### src/rtl/keypad_scan_ctrl_if.sv
// Keypad-side and key-event signals of the 4x4 keypad scan controller.
// The controller uses the master modport; the keypad/display side uses the slave modport.
interface keypad_scan_ctrl_if;
  logic [3:0] rows;
  logic [3:0] cols;
  logic       key_valid;
  logic [3:0] key_code;
  logic       key_held;
  logic [3:0] last;
  logic [3:0] lastlast;

  modport master (
    input  rows,
    output cols, key_valid, key_code, key_held, last, lastlast
  );

  modport slave (
    output rows,
    input  cols, key_valid, key_code, key_held, last, lastlast
  );
endinterface

### src/rtl/keypad_scan_ctrl.sv
// 4x4 matrix keypad scanner: walks the active-low columns, debounces the row returns
// and emits one key event per press, keeping the last two accepted codes.
module keypad_scan_ctrl #(
  parameter int SCAN_DIV       = 5000,
  parameter int DEBOUNCE_TICKS = 4
) (
  input  logic               clk,
  input  logic               reset,
  keypad_scan_ctrl_if.master kp
);

  localparam int TW = $clog2(SCAN_DIV);
  localparam int DW = $clog2(DEBOUNCE_TICKS + 1);
  localparam logic [TW-1:0] TICK_LAST = TW'(SCAN_DIV - 1);
  localparam logic [DW-1:0] DEB_DONE  = DW'(DEBOUNCE_TICKS);
  localparam bit            DEB_ONE   = (DEBOUNCE_TICKS == 1);

  typedef enum logic [1:0] {SCAN, PRESS_DEB, HELD, REL_DEB} state_e;

  state_e        state_q, state_d;
  logic [3:0]    sync1_q, rs_q;
  logic [TW-1:0] tick_cnt_q, tick_cnt_d;
  logic [DW-1:0] deb_q, deb_d;
  logic [1:0]    col_q, col_d;
  logic [3:0]    cols_q, cols_d;
  logic [1:0]    row_q, row_d;
  logic          key_valid_q, key_valid_d;
  logic [3:0]    key_code_q, key_code_d;
  logic          key_held_q, key_held_d;
  logic [3:0]    last_q, last_d;
  logic [3:0]    lastlast_q, lastlast_d;

  logic          tick;
  logic          hit;
  logic [1:0]    row_sel;
  logic          row_up;
  logic [DW-1:0] deb_inc;

  assign tick    = (tick_cnt_q == TICK_LAST);
  assign hit     = ~&rs_q;
  assign row_up  = rs_q[row_q];
  assign deb_inc = (deb_q == DEB_DONE) ? deb_q : deb_q + DW'(1);

  always_comb begin
    row_sel = 2'd3;
    if      (!rs_q[0]) row_sel = 2'd0;
    else if (!rs_q[1]) row_sel = 2'd1;
    else if (!rs_q[2]) row_sel = 2'd2;
  end

  always_comb begin
    state_d     = state_q;
    tick_cnt_d  = tick ? '0 : tick_cnt_q + TW'(1);
    deb_d       = deb_q;
    col_d       = col_q;
    cols_d      = cols_q;
    row_d       = row_q;
    key_valid_d = 1'b0;
    key_code_d  = key_code_q;
    key_held_d  = key_held_q;
    last_d      = last_q;
    lastlast_d  = lastlast_q;

    unique case (state_q)
      SCAN: begin
        if (tick && hit) begin
          row_d = row_sel;
          deb_d = DW'(1);
          if (DEB_ONE) begin
            // A single-tick debounce accepts on the detecting tick itself.
            state_d     = HELD;
            deb_d       = '0;
            key_valid_d = 1'b1;
            key_code_d  = {row_sel, col_q};
            last_d      = {row_sel, col_q};
            lastlast_d  = last_q;
            key_held_d  = 1'b1;
          end else begin
            state_d = PRESS_DEB;
          end
        end else if (tick) begin
          col_d  = col_q + 2'd1;
          cols_d = {cols_q[2:0], cols_q[3]};
        end
      end

      PRESS_DEB: begin
        if (tick && !row_up) begin
          deb_d = deb_inc;
          if (deb_inc == DEB_DONE) begin
            state_d     = HELD;
            deb_d       = '0;
            key_valid_d = 1'b1;
            key_code_d  = {row_q, col_q};
            last_d      = {row_q, col_q};
            lastlast_d  = last_q;
            key_held_d  = 1'b1;
          end
        end else if (tick) begin
          state_d = SCAN;
          deb_d   = '0;
          col_d   = col_q + 2'd1;
          cols_d  = {cols_q[2:0], cols_q[3]};
        end
      end

      HELD: begin
        if (tick && row_up) begin
          if (DEB_ONE) begin
            state_d    = SCAN;
            deb_d      = '0;
            key_held_d = 1'b0;
            col_d      = col_q + 2'd1;
            cols_d     = {cols_q[2:0], cols_q[3]};
          end else begin
            state_d = REL_DEB;
            deb_d   = DW'(1);
          end
        end
      end

      REL_DEB: begin
        if (tick && row_up) begin
          deb_d = deb_inc;
          if (deb_inc == DEB_DONE) begin
            state_d    = SCAN;
            deb_d      = '0;
            key_held_d = 1'b0;
            col_d      = col_q + 2'd1;
            cols_d     = {cols_q[2:0], cols_q[3]};
          end
        end else if (tick) begin
          // Row dropped again before the release settled: still the same press.
          state_d = HELD;
          deb_d   = '0;
        end
      end

      default: state_d = SCAN;
    endcase
  end

  // Synchronizer flops reset to the idle (pulled-up) row level so no phantom press follows reset.
  always_ff @(posedge clk or negedge reset) begin
    if (!reset) begin
      sync1_q     <= 4'hF;
      rs_q        <= 4'hF;
      state_q     <= SCAN;
      tick_cnt_q  <= '0;
      deb_q       <= '0;
      col_q       <= 2'd0;
      cols_q      <= 4'b1110;
      row_q       <= 2'd0;
      key_valid_q <= 1'b0;
      key_code_q  <= 4'd0;
      key_held_q  <= 1'b0;
      last_q      <= 4'd0;
      lastlast_q  <= 4'd0;
    end else begin
      sync1_q     <= kp.rows;
      rs_q        <= sync1_q;
      state_q     <= state_d;
      tick_cnt_q  <= tick_cnt_d;
      deb_q       <= deb_d;
      col_q       <= col_d;
      cols_q      <= cols_d;
      row_q       <= row_d;
      key_valid_q <= key_valid_d;
      key_code_q  <= key_code_d;
      key_held_q  <= key_held_d;
      last_q      <= last_d;
      lastlast_q  <= lastlast_d;
    end
  end

  assign kp.cols      = cols_q;
  assign kp.key_valid = key_valid_q;
  assign kp.key_code  = key_code_q;
  assign kp.key_held  = key_held_q;
  assign kp.last      = last_q;
  assign kp.lastlast  = lastlast_q;

endmodule

### src/flat_wrapper.sv
// flat-port wrapper written by rule: the top's interface ports become plain ports
module keypad_scan_ctrl_flat 
#(
  parameter int SCAN_DIV       = 5000,
  parameter int DEBOUNCE_TICKS = 4
)
  (clk, reset, kp_rows, kp_cols, kp_key_valid, kp_key_code, kp_key_held, kp_last, kp_lastlast);
  keypad_scan_ctrl_if kp_i ();
  input  logic clk;
  input  logic reset;
  input wire logic [$bits(kp_i.rows)-1:0] kp_rows;
  output wire logic [$bits(kp_i.cols)-1:0] kp_cols;
  output wire logic [$bits(kp_i.key_valid)-1:0] kp_key_valid;
  output wire logic [$bits(kp_i.key_code)-1:0] kp_key_code;
  output wire logic [$bits(kp_i.key_held)-1:0] kp_key_held;
  output wire logic [$bits(kp_i.last)-1:0] kp_last;
  output wire logic [$bits(kp_i.lastlast)-1:0] kp_lastlast;
  assign kp_i.rows = kp_rows;
  assign kp_cols = kp_i.cols;
  assign kp_key_valid = kp_i.key_valid;
  assign kp_key_code = kp_i.key_code;
  assign kp_key_held = kp_i.key_held;
  assign kp_last = kp_i.last;
  assign kp_lastlast = kp_i.lastlast;
  keypad_scan_ctrl #(.SCAN_DIV(SCAN_DIV), .DEBOUNCE_TICKS(DEBOUNCE_TICKS)) u_core (.clk(clk), .reset(reset), .kp(kp_i));
endmodule
### config.mk
export PLATFORM = ihp-sg13g2
export DESIGN_NAME = keypad_scan_ctrl_flat
export DESIGN_NICKNAME = d
export VERILOG_FILES = /design/src/rtl/keypad_scan_ctrl_if.sv /design/src/rtl/keypad_scan_ctrl.sv /design/src/flat_wrapper.sv
export SDC_FILE = /design/constraint.sdc
export NUM_CORES = 1
export LEC_CHECK = 0
export BUFFER_PORTS_ARGS = -buffer_cell sg13g2_buf_2
export CAP_MARGIN = 20
export CORE_MARGIN = 20
export CORE_UTILIZATION = 30
export DETAILED_ROUTE_END_ITERATION = 10
export PLACE_DENSITY = 0.46
export SYNTH_ARGS = -nofsm -noshare
export SYNTH_HDL_FRONTEND = slang
export SYNTH_SLANG_ARGS = --single-unit
### constraint.sdc
create_clock -name clk -period 1.3 [get_ports clk]
set_input_delay 0.195 -clock clk [delete_from_list [all_inputs] [get_ports clk]]
set_output_delay 0.195 -clock clk [all_outputs]
set_load 0.01 [all_outputs]
==> Word level (Yosys, flattened, before mapping) <==
Cells that the tools add are included.
{ "totals": {"regBits": 44, "in_bits": 6, "out_inout_bits": 18} }
{ "op_classes": {"add_sub_neg": 3, "magnitude_cmp": 1, "n_eq_ne": 18, "mux": 43, "n_reduce_logical": 15} }
{ "op_table": {"columns": ["cell", "count"], "rows": [
  ["$mux 2", 15],
  ["$mux 3", 7],
  ["$mux 4", 5],
  ["$add 13x1->13 const B", 1],
  ["$eq 13x13->1 const B", 1],
  ["$mux 13", 1],
  ["$ne 2x1->1 const B", 6],
  ["$pmux 3 s4", 1],
  ["$pmux 4 s3", 1],
  ["$reduce_and 5->1", 2],
  ["$mux 1", 9],
  ["$pmux 2 s4", 1],
  ["$eq 3x3->1 const B", 2],
  ["$ne 3x1->1 const B", 2],
  ["$pmux 2 s3", 1],
  ["$reduce_and 6->1", 1],
  ["$eq 2x2->1 const B", 2],
  ["$ne 2x2->1 const B", 2],
  ["$reduce_and 2->1", 2],
  ["$reduce_and 4->1", 1],
  ["$add 3x1->3 const B", 1],
  ["$logic_and 1x1->1", 3],
  ["$lt 2x3->1 const B", 1],
  ["$ne 3x2->1 const B", 1],
  ["other kinds (10)", 11]
]} }

==> Longest topological paths before layout <==
Gate-level depths: netlist of the first run.
{ "logic_depth": {"word_depth": 6, "depth_mapped": 7, "ltp_nobuf": 5} }

==> Worst setup path after synthesis of the first run <==
No wires, ideal clock.
{ "synth_path": {"path_type": "register to register", "from": "register u_core.tick_cnt_q[0]", "to": "register u_core.lastlast_q[0], in the netlist u_core.kp.lastlast[0]", "t_arrival_ps": 1138, "required_ps": 1178, "slack_ps": 40, "path_stages_with_launch": 8, "n_path_buf": 2, "period_less_slack_ps": 1260, "path_cell_list": "dfrbpq_1 > and3_1 > buf_4 > nand2_2 > or2_1 > buf_4 > nor3_2 > mux2_1"} }
{ "synth_via": {"elab_chain_len": 3} }
{ "synth_lines": {"columns": ["element", "line_no", "rtl"], "rows": [
  ["from (decl)", "keypad_scan_ctrl.sv:22", "logic [TW-1:0] tick_cnt_q, tick_cnt_d;"],
  ["from (signal assigned)", "keypad_scan_ctrl.sv:163", "tick_cnt_q <= tick_cnt_d;"],
  ["$eq 13x13->1", "keypad_scan_ctrl.sv:39", "assign tick = (tick_cnt_q == TICK_LAST);"],
  ["$logic_and 1x1->1", "keypad_scan_ctrl.sv:88", "if (tick && !row_up) begin"],
  ["$reduce_and 3->1 (no line)", null, null],
  ["to (signal assigned)", "keypad_scan_ctrl.sv:172", "lastlast_q <= lastlast_d;"],
  ["to (decl)", "keypad_scan_ctrl.sv:31", "logic [3:0] lastlast_q, lastlast_d;"]
]} }
No other way between the ends.
A chain may end at the register's enable or synchronous reset.

==> Worst setup path after layout of the first run <==
{ "layout_path": {"from": "register u_core.rs_q[0]", "to": "register u_core.cols_q[2], in the netlist u_core.kp.cols[2]"} }
{ "layout_via": {"elab_chain_len": 6, "elab_cells_between_ends": 12, "cone_classes": "eq/ne: 3; mux: 2; reduce/logical: 7"} }
{ "layout_lines": {"columns": ["element", "line_no", "rtl"], "rows": [
  ["from (decl)", "keypad_scan_ctrl.sv:21", "logic [3:0] sync1_q, rs_q;"],
  ["from (signal assigned)", "keypad_scan_ctrl.sv:161", "rs_q <= sync1_q;"],
  ["$bmux 1 s2", "keypad_scan_ctrl.sv:41", "assign row_up = rs_q[row_q];"],
  ["$mux 1 (not written as such)", "keypad_scan_ctrl.sv:41", null],
  ["$logic_not 1->1", "keypad_scan_ctrl.sv:88", null],
  ["$logic_and 1x1->1", "keypad_scan_ctrl.sv:88", null],
  ["$ne 2x2->1 (no line)", null, null],
  ["$reduce_and 5->1 (no line) (*)", null, null],
  ["to (signal assigned)", "keypad_scan_ctrl.sv:166", "cols_q <= cols_d;"],
  ["to (decl)", "keypad_scan_ctrl.sv:25", "logic [3:0] cols_q, cols_d;"]
]} }
Every way passes the cells marked *; elsewhere a longest branch is shown, timed or not. The select of a mux whose other input is x is not followed.

==> reports/qor.json, run 1 <==
{
  "worst_slew_pin_slew_ps": 280.8,
  "crit_path_end_kind": "flip-flop",
  "min_period_over_period": 0.9461,
  "metal4WireLength_microns": 69,
  "hold_class": "input pin to flip-flop",
  "coreArea_sq_mm": 0.01148,
  "cp.arrival_ps": 1350,
  "vdd_ir_drop_max_v": 0.005526,
  "max_freq_mhz": 813.0,
  "drv.max_cap_violation_count": 0,
  "setup.worst_path.class": "flip-flop to flip-flop",
  "groute.usage.overall": 0.03600,
  "count_of_port_buffers_added_during_placement": 23,
  "number_of_max_slew_violations_in_the_final_report": 0,
  "reg2reg_setup_slack_ps": 70,
  "fin_ws_ps": 70.05,
  "drt_drc_violations_left": 0,
  "numCtsBuffers": 9,
  "place_worst_setup_slack_ps": 74.33,
  "critical-path-slowest-cell": "sg13g2_or4_1",
  "mostFrequentLayoutCell": "sg13g2_dfrbpq_1",
  "post_cts_setup_repair_buffer_count": 0,
  "final.min_clock_period_ps": 1230,
  "metal3_wirelength_microns": 2244,
  "finalHoldViolCount": 0,
  "cell_family_contributing_the_most_delay_on_the_critical_path": "simple AND/OR/NAND/NOR gates",
  "grt_setup_unrepaired": "false",
  "vias": 1272,
  "worst_clock_skew_ps": 7.867,
  "finish.net_count": 218,
  "critical_path_buffer_and_inverter_count": 0,
  "synth.net_count": 173,
  "cts_tree": "built",
  "flow.area_growth_from_synthesis_pct": 12.63,
  "synth.top_cell.area_share": 0.6074,
  "netlist_area_sq_mm": 0.003549,
  "synth_cells": 167,
  "route.detailed.vias_per_inst": 5.944,
  "ys_types": 33,
  "clock_tree_buffer_depth": 2,
  "detailedRoute.firstIterationViolations": 42,
  "required_ps": 1420,
  "grt_overflow": 0,
  "cells_taking_the_most_area_after_synthesis": "sg13g2_dfrbpq_1 61%, sg13g2_mux2_1 7.2%, sg13g2_xnor2_1 3.3%",
  "timing.critical_path.cells": "or4_1, nor3_1, a21o_1, and2_1, mux2_1",
  "maximum_number_of_pins_on_one_net_before_global_route_repair": 9,
  "gp_congestion": 0.4918,
  "final_cell_mix": "44 x sg13g2_dfrbpq_1, 30 x sg13g2_buf_2, 15 x sg13g2_inv_1",
  "grt_pass1_wl_microns": 8604,
  "final-seq-area_sq_mm": 0.002156,
  "yosys.area.top_type": "sg13g2_dfrbpq_1",
  "top_level_ports": 24,
  "fill_cells": 728,
  "cpPeakStageDelay_ps": 230,
  "yosys_warnings": 1,
  "drive_gt1_frac": 0.2196,
  "synth_sequential_area_ratio": 0.6074,
  "syn-mean-instance-area_sq_um": 21.25,
  "crit_path_max_fanout": 5,
  "detailedPlacementHpwl_microns": 4102,
  "die_footprint_sq_mm": 0.02213,
  "outcome": "complete, no violations",
  "grt_pass1_vias": 1380,
  "n_tap_cell": 0,
  "p_leak_nw": 485.2,
  "n_antenna_cell": 0,
  "power.density_mw_per_mm2": 607.0,
  "htree_num_levels": 3,
  "first_pass_iters": 4,
  "die_h_microns": 148.8,
  "reg_clk_slew_reported_paths_ps": 40,
  "antenna_violating_nets_post_route": 0,
  "number_of_core_rows": 28,
  "drt-total-wl_microns": 5376,
  "ys_ff_latch": 44,
  "grt_antenna_before_repair": 0,
  "cts_root_buf": "sg13g2_buf_4",
  "totalNegativeSetupSlack_ps": 0,
  "die_w_microns": 148.8,
  "clock_sink_count": 44,
  "fanout_violations": 0,
  "relative_slew_slack": 0.8880,
  "drt-metal2-wl_microns": 3062,
  "cp-start-kind": "flip-flop",
  "worstSkewPairLatency_ps": 230,
  "start_util": 0.3091,
  "multi_input_comb_area_sq_mm": 0.001256,
  "setup_viol_count_final": 0,
  "routedWlPerCell_microns": 25.12
}
what timing repair did:
item,CTS,global route
hold buffers,0,0
resized for setup,0,3
setup endpoints to repair,0,9
report_power, final:
part           switching, mW  total (mW)  internal, mW
Combinational         0.0264      0.0415        0.0151
Sequential           0.00462        1.82          1.82
Clock                  0.300       0.564         0.263
Total                  0.331        2.43          2.10
worst register-to-register path, stage delays in order (launching register included):
cell             delay (ps)
sg13g2_dfrbpq_1         210
sg13g2_or4_1            230
sg13g2_nor3_1           170
sg13g2_a21o_1           140
sg13g2_and2_1           170
sg13g2_mux2_1           190
sequential cells by signal, summed over array words and instances, names as in the netlist:
| name | cells |
|---|---|
| u_core.kp.key_valid | 1 |
| u_core.kp.key_code | 4 |
| u_core.rs_q | 4 |
| u_core.row_q | 2 |
| u_core.kp.lastlast | 4 |
| u_core.kp.key_held | 1 |
| u_core.kp.cols | 4 |
| u_core.deb_q | 3 |
| u_core.col_q | 2 |
| u_core.sync1_q | 4 |
| u_core.state_q | 2 |
| u_core.tick_cnt_q | 13 |
metal layers:
metal	share of wire	global-route usage	vias to the layer above
Metal1	-	-	694
Metal2	0.57	0.09079	566
Metal3	0.42	0.05723	12
Metal4	0.013	0	0
Metal5	0	0	-
area by class of cell:
cell class,instances,area share
timing repair buffer,43,0.09351
clock inverter,4,0.005447
sequential,44,0.5393
inverter,11,0.01498
multi-input combinational,103,0.3141
clock buffer,9,0.03268
final timing paths:
check	end	from	depth (start not counted)
worst max register to register	u_core.kp.cols[2]	u_core.rs_q[0]	5
min in group asynchronous	u_core.sync1_q[3]	reset	1
worst max-delay path	u_core.kp.cols[2]	u_core.rs_q[0]	5
max in group asynchronous	u_core.tick_cnt_q[6]	reset	3
worst min-delay path	u_core.sync1_q[1]	kp_rows[1]	2
worst min register to register	u_core.rs_q[1]	u_core.sync1_q[1]	0
synth_stat cells:
cell type	count
sg13g2_xnor2_1	8
sg13g2_nor3_2	2
sg13g2_a21oi_1	4
sg13g2_or4_2	1
sg13g2_a22oi_1	1
sg13g2_and2_1	4
sg13g2_and4_1	1
sg13g2_nand3_1	5
sg13g2_nor3_1	3
sg13g2_buf_2	1
sg13g2_buf_1	5
sg13g2_and3_1	5
sg13g2_nand2_1	9
sg13g2_nand2_2	1
sg13g2_nand2b_1	5
sg13g2_o21ai_1	7
sg13g2_or4_1	1
sg13g2_dfrbpq_1	44
sg13g2_or2_1	2
sg13g2_mux2_1	14
sg13g2_nor4_1	2
sg13g2_nor2_1	7
sg13g2_inv_1	11
sg13g2_a221oi_1	2
sg13g2_nor2b_1	2
sg13g2_nand3b_1	2
sg13g2_buf_4	3
sg13g2_xor2_1	6
sg13g2_nand4_1	2
sg13g2_nor2_2	1
sg13g2_mux2_2	1
sg13g2_mux4_1	1
sg13g2_a21o_1	4
kinds of logic after synthesis:
family | Yosys count | share of synthesized area
muxes | 16 | 0.08794
DFF | 44 | 0.6074
xor gates and xnor gates | 14 | 0.05726
AOI/OAI and AO/OA | 18 | 0.05367
buffers and inverters | 20 | 0.04192
and+or+nand+nor | 55 | 0.1518
metrics by stage:
step           area [sq um]    util  total power [mW]  hold WS, ps  std cells
4_1_cts                3983  0.3469             2.441        56.44        214
3_3_place_gp           3830  0.3336             1.884        186.9        201
2_1_floorplan          3549       -             1.853        183.6        167
5_1_grt                3997  0.3481             2.491        41.55        214
3_5_place_dp           3830  0.3336             1.886        185.9        201
6_report               3997  0.3481             2.426        67.71        214
(Power assumes the default switching activity.)
==> run 2, diff against run 1 <==
--- a/config.mk
+++ b/config.mk
@@ -11,6 +11,7 @@
 export CORE_UTILIZATION = 30
 export DETAILED_ROUTE_END_ITERATION = 10
 export PLACE_DENSITY = 0.46
+export REMOVE_ABC_BUFFERS = 1
 export SYNTH_ARGS = -nofsm -noshare
 export SYNTH_HDL_FRONTEND = slang
 export SYNTH_SLANG_ARGS = --single-unit
==> reports/qor.json, run 2 (synthesis results as in run 1) <==
{
  "cts_root_buf": "sg13g2_buf_4",
  "number_of_max_slew_violations_in_the_final_report": 0,
  "comb_power_share": 0.017,
  "totalNegativeSetupSlack_ps": 0,
  "rr_startpoint": "u_core.row_q[1]",
  "largest_register_ffs": 13,
  "crit_path_end_kind": "flip-flop",
  "worst_hold_path.endpoint": "u_core.sync1_q[0]",
  "power_switching_share": 0.1373,
  "worstSkewPairLatency_ps": 230,
  "finalInstanceArea_sq_mm": 0.004032,
  "htree_num_levels": 3,
  "top_level_ports": 24,
  "relative_slew_slack": 0.8933,
  "p_leak_nw": 482.4,
  "cpPeakStageDelay_ps": 260,
  "hold_class": "input pin to flip-flop",
  "start_util": 0.3091,
  "setup.worst_path.class": "flip-flop to flip-flop",
  "vias": 1350,
  "post_layout_total_power_mw": 2.428,
  "worstSetupStartpoint": "u_core.row_q[1]",
  "count_of_port_buffers_added_during_placement": 23,
  "fin_ws_ps": 86.58,
  "required_ps": 1420,
  "route.detailed.vias_per_inst": 6.221,
  "worst_hold_path.num_cells": 2,
  "flow.area_growth_from_synthesis_pct": 13.60,
  "detailedRoute.firstIterationViolations": 54,
  "critical_path_buffer_and_inverter_count": 0,
  "first_pass_iters": 4,
  "finish.net_count": 221,
  "fanout_violations": 0,
  "post_cts_hold_buffer_count": 0,
  "routedWlPerCell_microns": 25.14,
  "vdd_ir_drop_max_v": 0.003549,
  "detailedPlacementHpwl_microns": 4083,
  "reg2reg_setup_slack_ps": 90,
  "grt_antenna_before_repair": 0,
  "grt_pass1_wl_microns": 8784,
  "power.density_mw_per_mm2": 602.1,
  "timing.critical_path.cells": "mux4_1, a221oi_1, a21o_1, and2_2, mux2_1",
  "die_footprint_sq_mm": 0.02213,
  "grt_overflow": 0,
  "drt-total-wl_microns": 5455,
  "grt_setup_unrepaired": "false",
  "clock_sink_count": 44,
  "net-switching-power_uw": 333.4,
  "gp_congestion": 0.5022,
  "dpl_cell_area_sq_mm": 0.003845,
  "fill_cells": 738,
  "final.min_clock_period_ps": 1213,
  "number_of_core_rows": 28,
  "drt_drc_violations_left": 0,
  "place_worst_setup_slack_ps": 61.13,
  "outcome": "complete, no violations",
  "maximum_number_of_pins_on_one_net_before_global_route_repair": 9,
  "worst_r2r_endpoint": "u_core.kp.cols[3]",
  "critical-path-slowest-cell": "sg13g2_mux4_1",
  "finalHoldViolCount": 0,
  "n_tap_cell": 0,
  "antenna_violating_nets_post_route": 0,
  "mostFrequentLayoutCell": "sg13g2_dfrbpq_1",
  "cell_family_contributing_the_most_delay_on_the_critical_path": "multiplexers",
  "drive_gt1_frac": 0.2212,
  "setup_viol_count_final": 0,
  "clockPowerShare": 0.233,
  "regMostFlops": "u_core.tick_cnt_q",
  "clock_tree_buffer_depth": 2,
  "max_freq_mhz": 824.1,
  "cp.arrival_ps": 1330,
  "drv.max_cap_violation_count": 0,
  "power_report.internal_total_mw": 2.094,
  "hold_path.startpoint": "kp_rows[0]",
  "n_antenna_cell": 0,
  "worst-r2r-cell-count": 5,
  "cts_tree": "built",
  "die_w_microns": 148.8,
  "reg_clk_slew_reported_paths_ps": 40,
  "grt_pass1_vias": 1433,
  "numCtsBuffers": 9,
  "die_h_microns": 148.8,
  "worst-path-stages": 5,
  "crit_path_max_fanout": 5,
  "groute.usage.overall": 0.03664,
  "sequentialPowerShare": 0.750,
  "worst_slew_pin_slew_ps": 267.6,
  "final_cell_mix": "44 x sg13g2_dfrbpq_1, 28 x sg13g2_buf_2, 17 x sg13g2_buf_1",
  "coreArea_sq_mm": 0.01148,
  "worst_clock_skew_ps": 4.174,
  "min_period_over_period": 0.9334,
  "cp-start-kind": "flip-flop"
}
## run 2: per-layer routing
| metal | up-vias | wire (microns) | GRT usage |
|---|---|---|---|
| Metal3 | 21 | 2430 | 0.05675 |
| Metal1 | 702 | - | - |
| Metal2 | 627 | 2952 | 0.09376 |
| Metal4 | 0 | 73 | 0.0006364 |
| Metal5 | - | 0 | 0 |
## run 2: power by group through the flow
stage	registers (mW)	clock network, mW	logic [mW]
after floorplan	1.84	0	0.00953
final	1.82	0.566	0.0406
after CTS	1.82	0.593	0.0407
after global routing	1.82	0.650	0.0457
after global placement	1.84	0	0.0394
after detailed placement	1.84	0	0.0406
## run 2: layout make-up
class                   instances  area [sq um]  area share
clock buffers                   9         130.6     0.03240
inverters                      11         59.88     0.01485
flip-flops and latches         44          2156      0.5347
repair buffers                 46         401.0     0.09946
clock inverters                 4         21.77    0.005401
multi-input cells             103          1263      0.3132
## run 2: worst max-delay path by stage
stage	endpoint
after floorplan	u_core.kp.lastlast[0]
after global placement	u_core.row_q[1]
after detailed placement	u_core.kp.cols[3]
after CTS	u_core.kp.cols[3]
after global routing	u_core.kp.cols[2]
final	u_core.kp.cols[3]
## run 2: through the flow
stage | utilization | hold WS (ps) | cells
6_report | 0.3511 | 65.19 | 217
5_1_grt | 0.3511 | 39.02 | 217
4_1_cts | 0.3481 | 54.33 | 215
3_5_place_dp | 0.3349 | 188.9 | 202
3_3_place_gp | 0.3349 | 189.6 | 202
2_1_floorplan | - | 183.6 | 158
## run 2: timing repair
action	in CTS	in global routing
setup endpoints to repair	0	9
gates resized for setup	0	5
setup buffers	0	2
hold endpoints to repair	0	0
==> run 3, diff against run 2 <==
--- a/config.mk
+++ b/config.mk
@@ -8,9 +8,9 @@
 export BUFFER_PORTS_ARGS = -buffer_cell sg13g2_buf_2
 export CAP_MARGIN = 20
 export CORE_MARGIN = 20
-export CORE_UTILIZATION = 30
+export CORE_UTILIZATION = 51
 export DETAILED_ROUTE_END_ITERATION = 10
-export PLACE_DENSITY = 0.46
+export PLACE_DENSITY = 0.74
 export REMOVE_ABC_BUFFERS = 1
 export SYNTH_ARGS = -nofsm -noshare
 export SYNTH_HDL_FRONTEND = slang
==> reports/qor.json, run 3 (synthesis results as in run 1) <==
{
  "outcome": "complete, no violations",
  "post_cts_hold_buffer_count": 0,
  "maximum_number_of_pins_on_one_net_before_global_route_repair": 9,
  "drv.max_cap_violation_count": 0,
  "clock_tree_buffer_depth": 2,
  "largest_register_ffs": 13,
  "clockPowerShare": 0.228,
  "route.detailed.vias_per_inst": 5.836,
  "regMostFlops": "u_core.tick_cnt_q",
  "crit_path_end_kind": "flip-flop",
  "worst_slew_pin_slew_ps": 226.2,
  "count_of_port_buffers_added_during_placement": 23,
  "finish.net_count": 218,
  "coreArea_sq_mm": 0.006592,
  "gp_congestion": 0.5095,
  "vias": 1249,
  "antenna_violating_nets_post_route": 0,
  "first_pass_iters": 4,
  "setup.worst_path.class": "flip-flop to flip-flop",
  "detailedPlacementHpwl_microns": 3948,
  "crit_path_max_fanout": 5,
  "last_element_of_the_critical_path": "u_core.kp.cols[2]",
  "final_cell_count_no_fill": 214,
  "worst-r2r-cell-count": 5,
  "grt_setup_unrepaired": "false",
  "p_leak_nw": 184.3,
  "final.min_clock_period_ps": 1249,
  "relative_slew_slack": 0.9098,
  "setup_viol_count_final": 0,
  "final_cell_mix": "43 x sg13g2_dfrbpq_1, 28 x sg13g2_buf_2, 15 x sg13g2_inv_1, 15 x sg13g2_buf_1, 14 x sg13g2_mux2_1",
  "required_ps": 1410,
  "grt_pass1_wl_microns": 8323,
  "fanout_violations": 0,
  "drive_gt1_frac": 0.2150,
  "hold_ws_ps": 73.44,
  "drt-total-wl_microns": 5108,
  "reg_clk_slew_reported_paths_ps": 40,
  "max_freq_mhz": 800.6,
  "grt_overflow": 0,
  "numCtsBuffers": 9,
  "worstSetupStartpoint": "u_core.row_q[1]",
  "worstSkewPairLatency_ps": 230,
  "start_util": 0.5384,
  "groute.usage.overall": 0.04939,
  "die_h_microns": 123.4,
  "vdd_ir_drop_max_v": 0.004106,
  "drt_drc_violations_left": 0,
  "htree_num_levels": 3,
  "finalHoldViolCount": 0,
  "dpl_cell_area_sq_mm": 0.003814,
  "hold_path.startpoint": "kp_rows[1]",
  "n_tap_cell": 0,
  "comb_power_share": 0.017,
  "critical-path-slowest-cell": "sg13g2_mux4_1",
  "grt_antenna_before_repair": 0,
  "detailedRoute.firstIterationViolations": 120,
  "power_switching_share": 0.1319,
  "sequentialPowerShare": 0.755,
  "layout.core_utilization": 0.6053,
  "finalInstanceArea_sq_mm": 0.003990,
  "hold_class": "input pin to flip-flop",
  "worst_r2r_endpoint": "u_core.kp.cols[2]",
  "routedWlPerCell_microns": 23.87,
  "power.density_mw_per_mm2": 604.7,
  "cp.arrival_ps": 1360,
  "grt_pass1_vias": 1406,
  "totalNegativeSetupSlack_ps": 0,
  "power_report.internal_total_mw": 2.094,
  "reg2reg_setup_slack_ps": 50,
  "cts_tree": "built",
  "numPlacedInstances": 200,
  "die_footprint_sq_mm": 0.01523,
  "die_w_microns": 123.4,
  "top_level_ports": 24,
  "mostFrequentLayoutCell": "sg13g2_dfrbpq_1",
  "number_of_core_rows": 21,
  "flow.area_growth_from_synthesis_pct": 12.42,
  "cpPeakStageDelay_ps": 250,
  "cp-start-kind": "flip-flop",
  "min_period_over_period": 0.9609,
  "number_of_max_slew_violations_in_the_final_report": 0,
  "cts_root_buf": "sg13g2_buf_4",
  "rr_startpoint": "u_core.row_q[1]",
  "n_antenna_cell": 0,
  "timing.critical_path.cells": "mux4_1, a221oi_1, a21o_1, and2_2, mux2_1",
  "clock_sink_count": 44,
  "worst_clock_skew_ps": 4.519,
  "net-switching-power_uw": 318.3
}
-- run 3: cell types whose count changed in the layout (fill, tap and decap cells not counted), sizes merged --
| cell | change |
|---|---|
| buf | -3 |
-- run 3: through the flow --
step | worst slack [ps] | power [mW]
5_1_grt | 3.216 | 2.473
6_report | 50.87 | 2.413
2_1_floorplan | 57.66 | 1.853
3_3_place_gp | 27.28 | 1.881
4_1_cts | 1.206 | 2.428
3_5_place_dp | -27.34 | 1.883
-- run 3: worst min-delay path by stage --
stage | endpoint | depth (start not counted)
after floorplan | u_core.rs_q[0] | 0
after global placement | u_core.rs_q[3] | 0
after detailed placement | u_core.rs_q[1] | 0
after CTS | u_core.sync1_q[1] | 2
after global routing | u_core.sync1_q[1] | 2
final | u_core.sync1_q[1] | 2
-- run 3: routing by layer --
metal   vias to the layer above  wire, microns  track usage
Metal5                        -              0            0
Metal2                      530           2881       0.1239
Metal3                       21           2090      0.07701
Metal4                        0            136     0.002768
Metal1                      698              -            -
-- run 3: power by group through the flow --
stage               Sequential, mW  Clock (mW)  Combinational (mW)
global placement              1.84           0              0.0380
finish                        1.82       0.551              0.0407
CTS                           1.82       0.567              0.0410
detailed placement            1.84           0              0.0403
global route                  1.82       0.609              0.0450
floorplan                     1.84           0             0.00953
-- run 3: cell type report --
| class | instances | area, sq um |
|---|---|---|
| clock inverter | 4 | 21.77 |
| timing repair buffer | 43 | 362.9 |
| clock buffer | 9 | 130.6 |
| sequential | 44 | 2157 |
| fill | 335 | 2602 |
| inverter | 11 | 59.88 |
| multi-input combinational | 103 | 1257 |
-- run 3: repair_timing --
action / in CTS / in global routing
setup endpoints to repair: 4 / 14
resized for setup: 1 / 3
setup buffers: 1 / 0
hold endpoints to repair: 0 / 0
pin swaps: 2 / 1
-- run 3: critical path, delay by kind of cell (launching register included) --
kind            cells  cell delay [ps]
flops               1              210
compound gates      2              340
mux                 2              430
simple gates        1              160
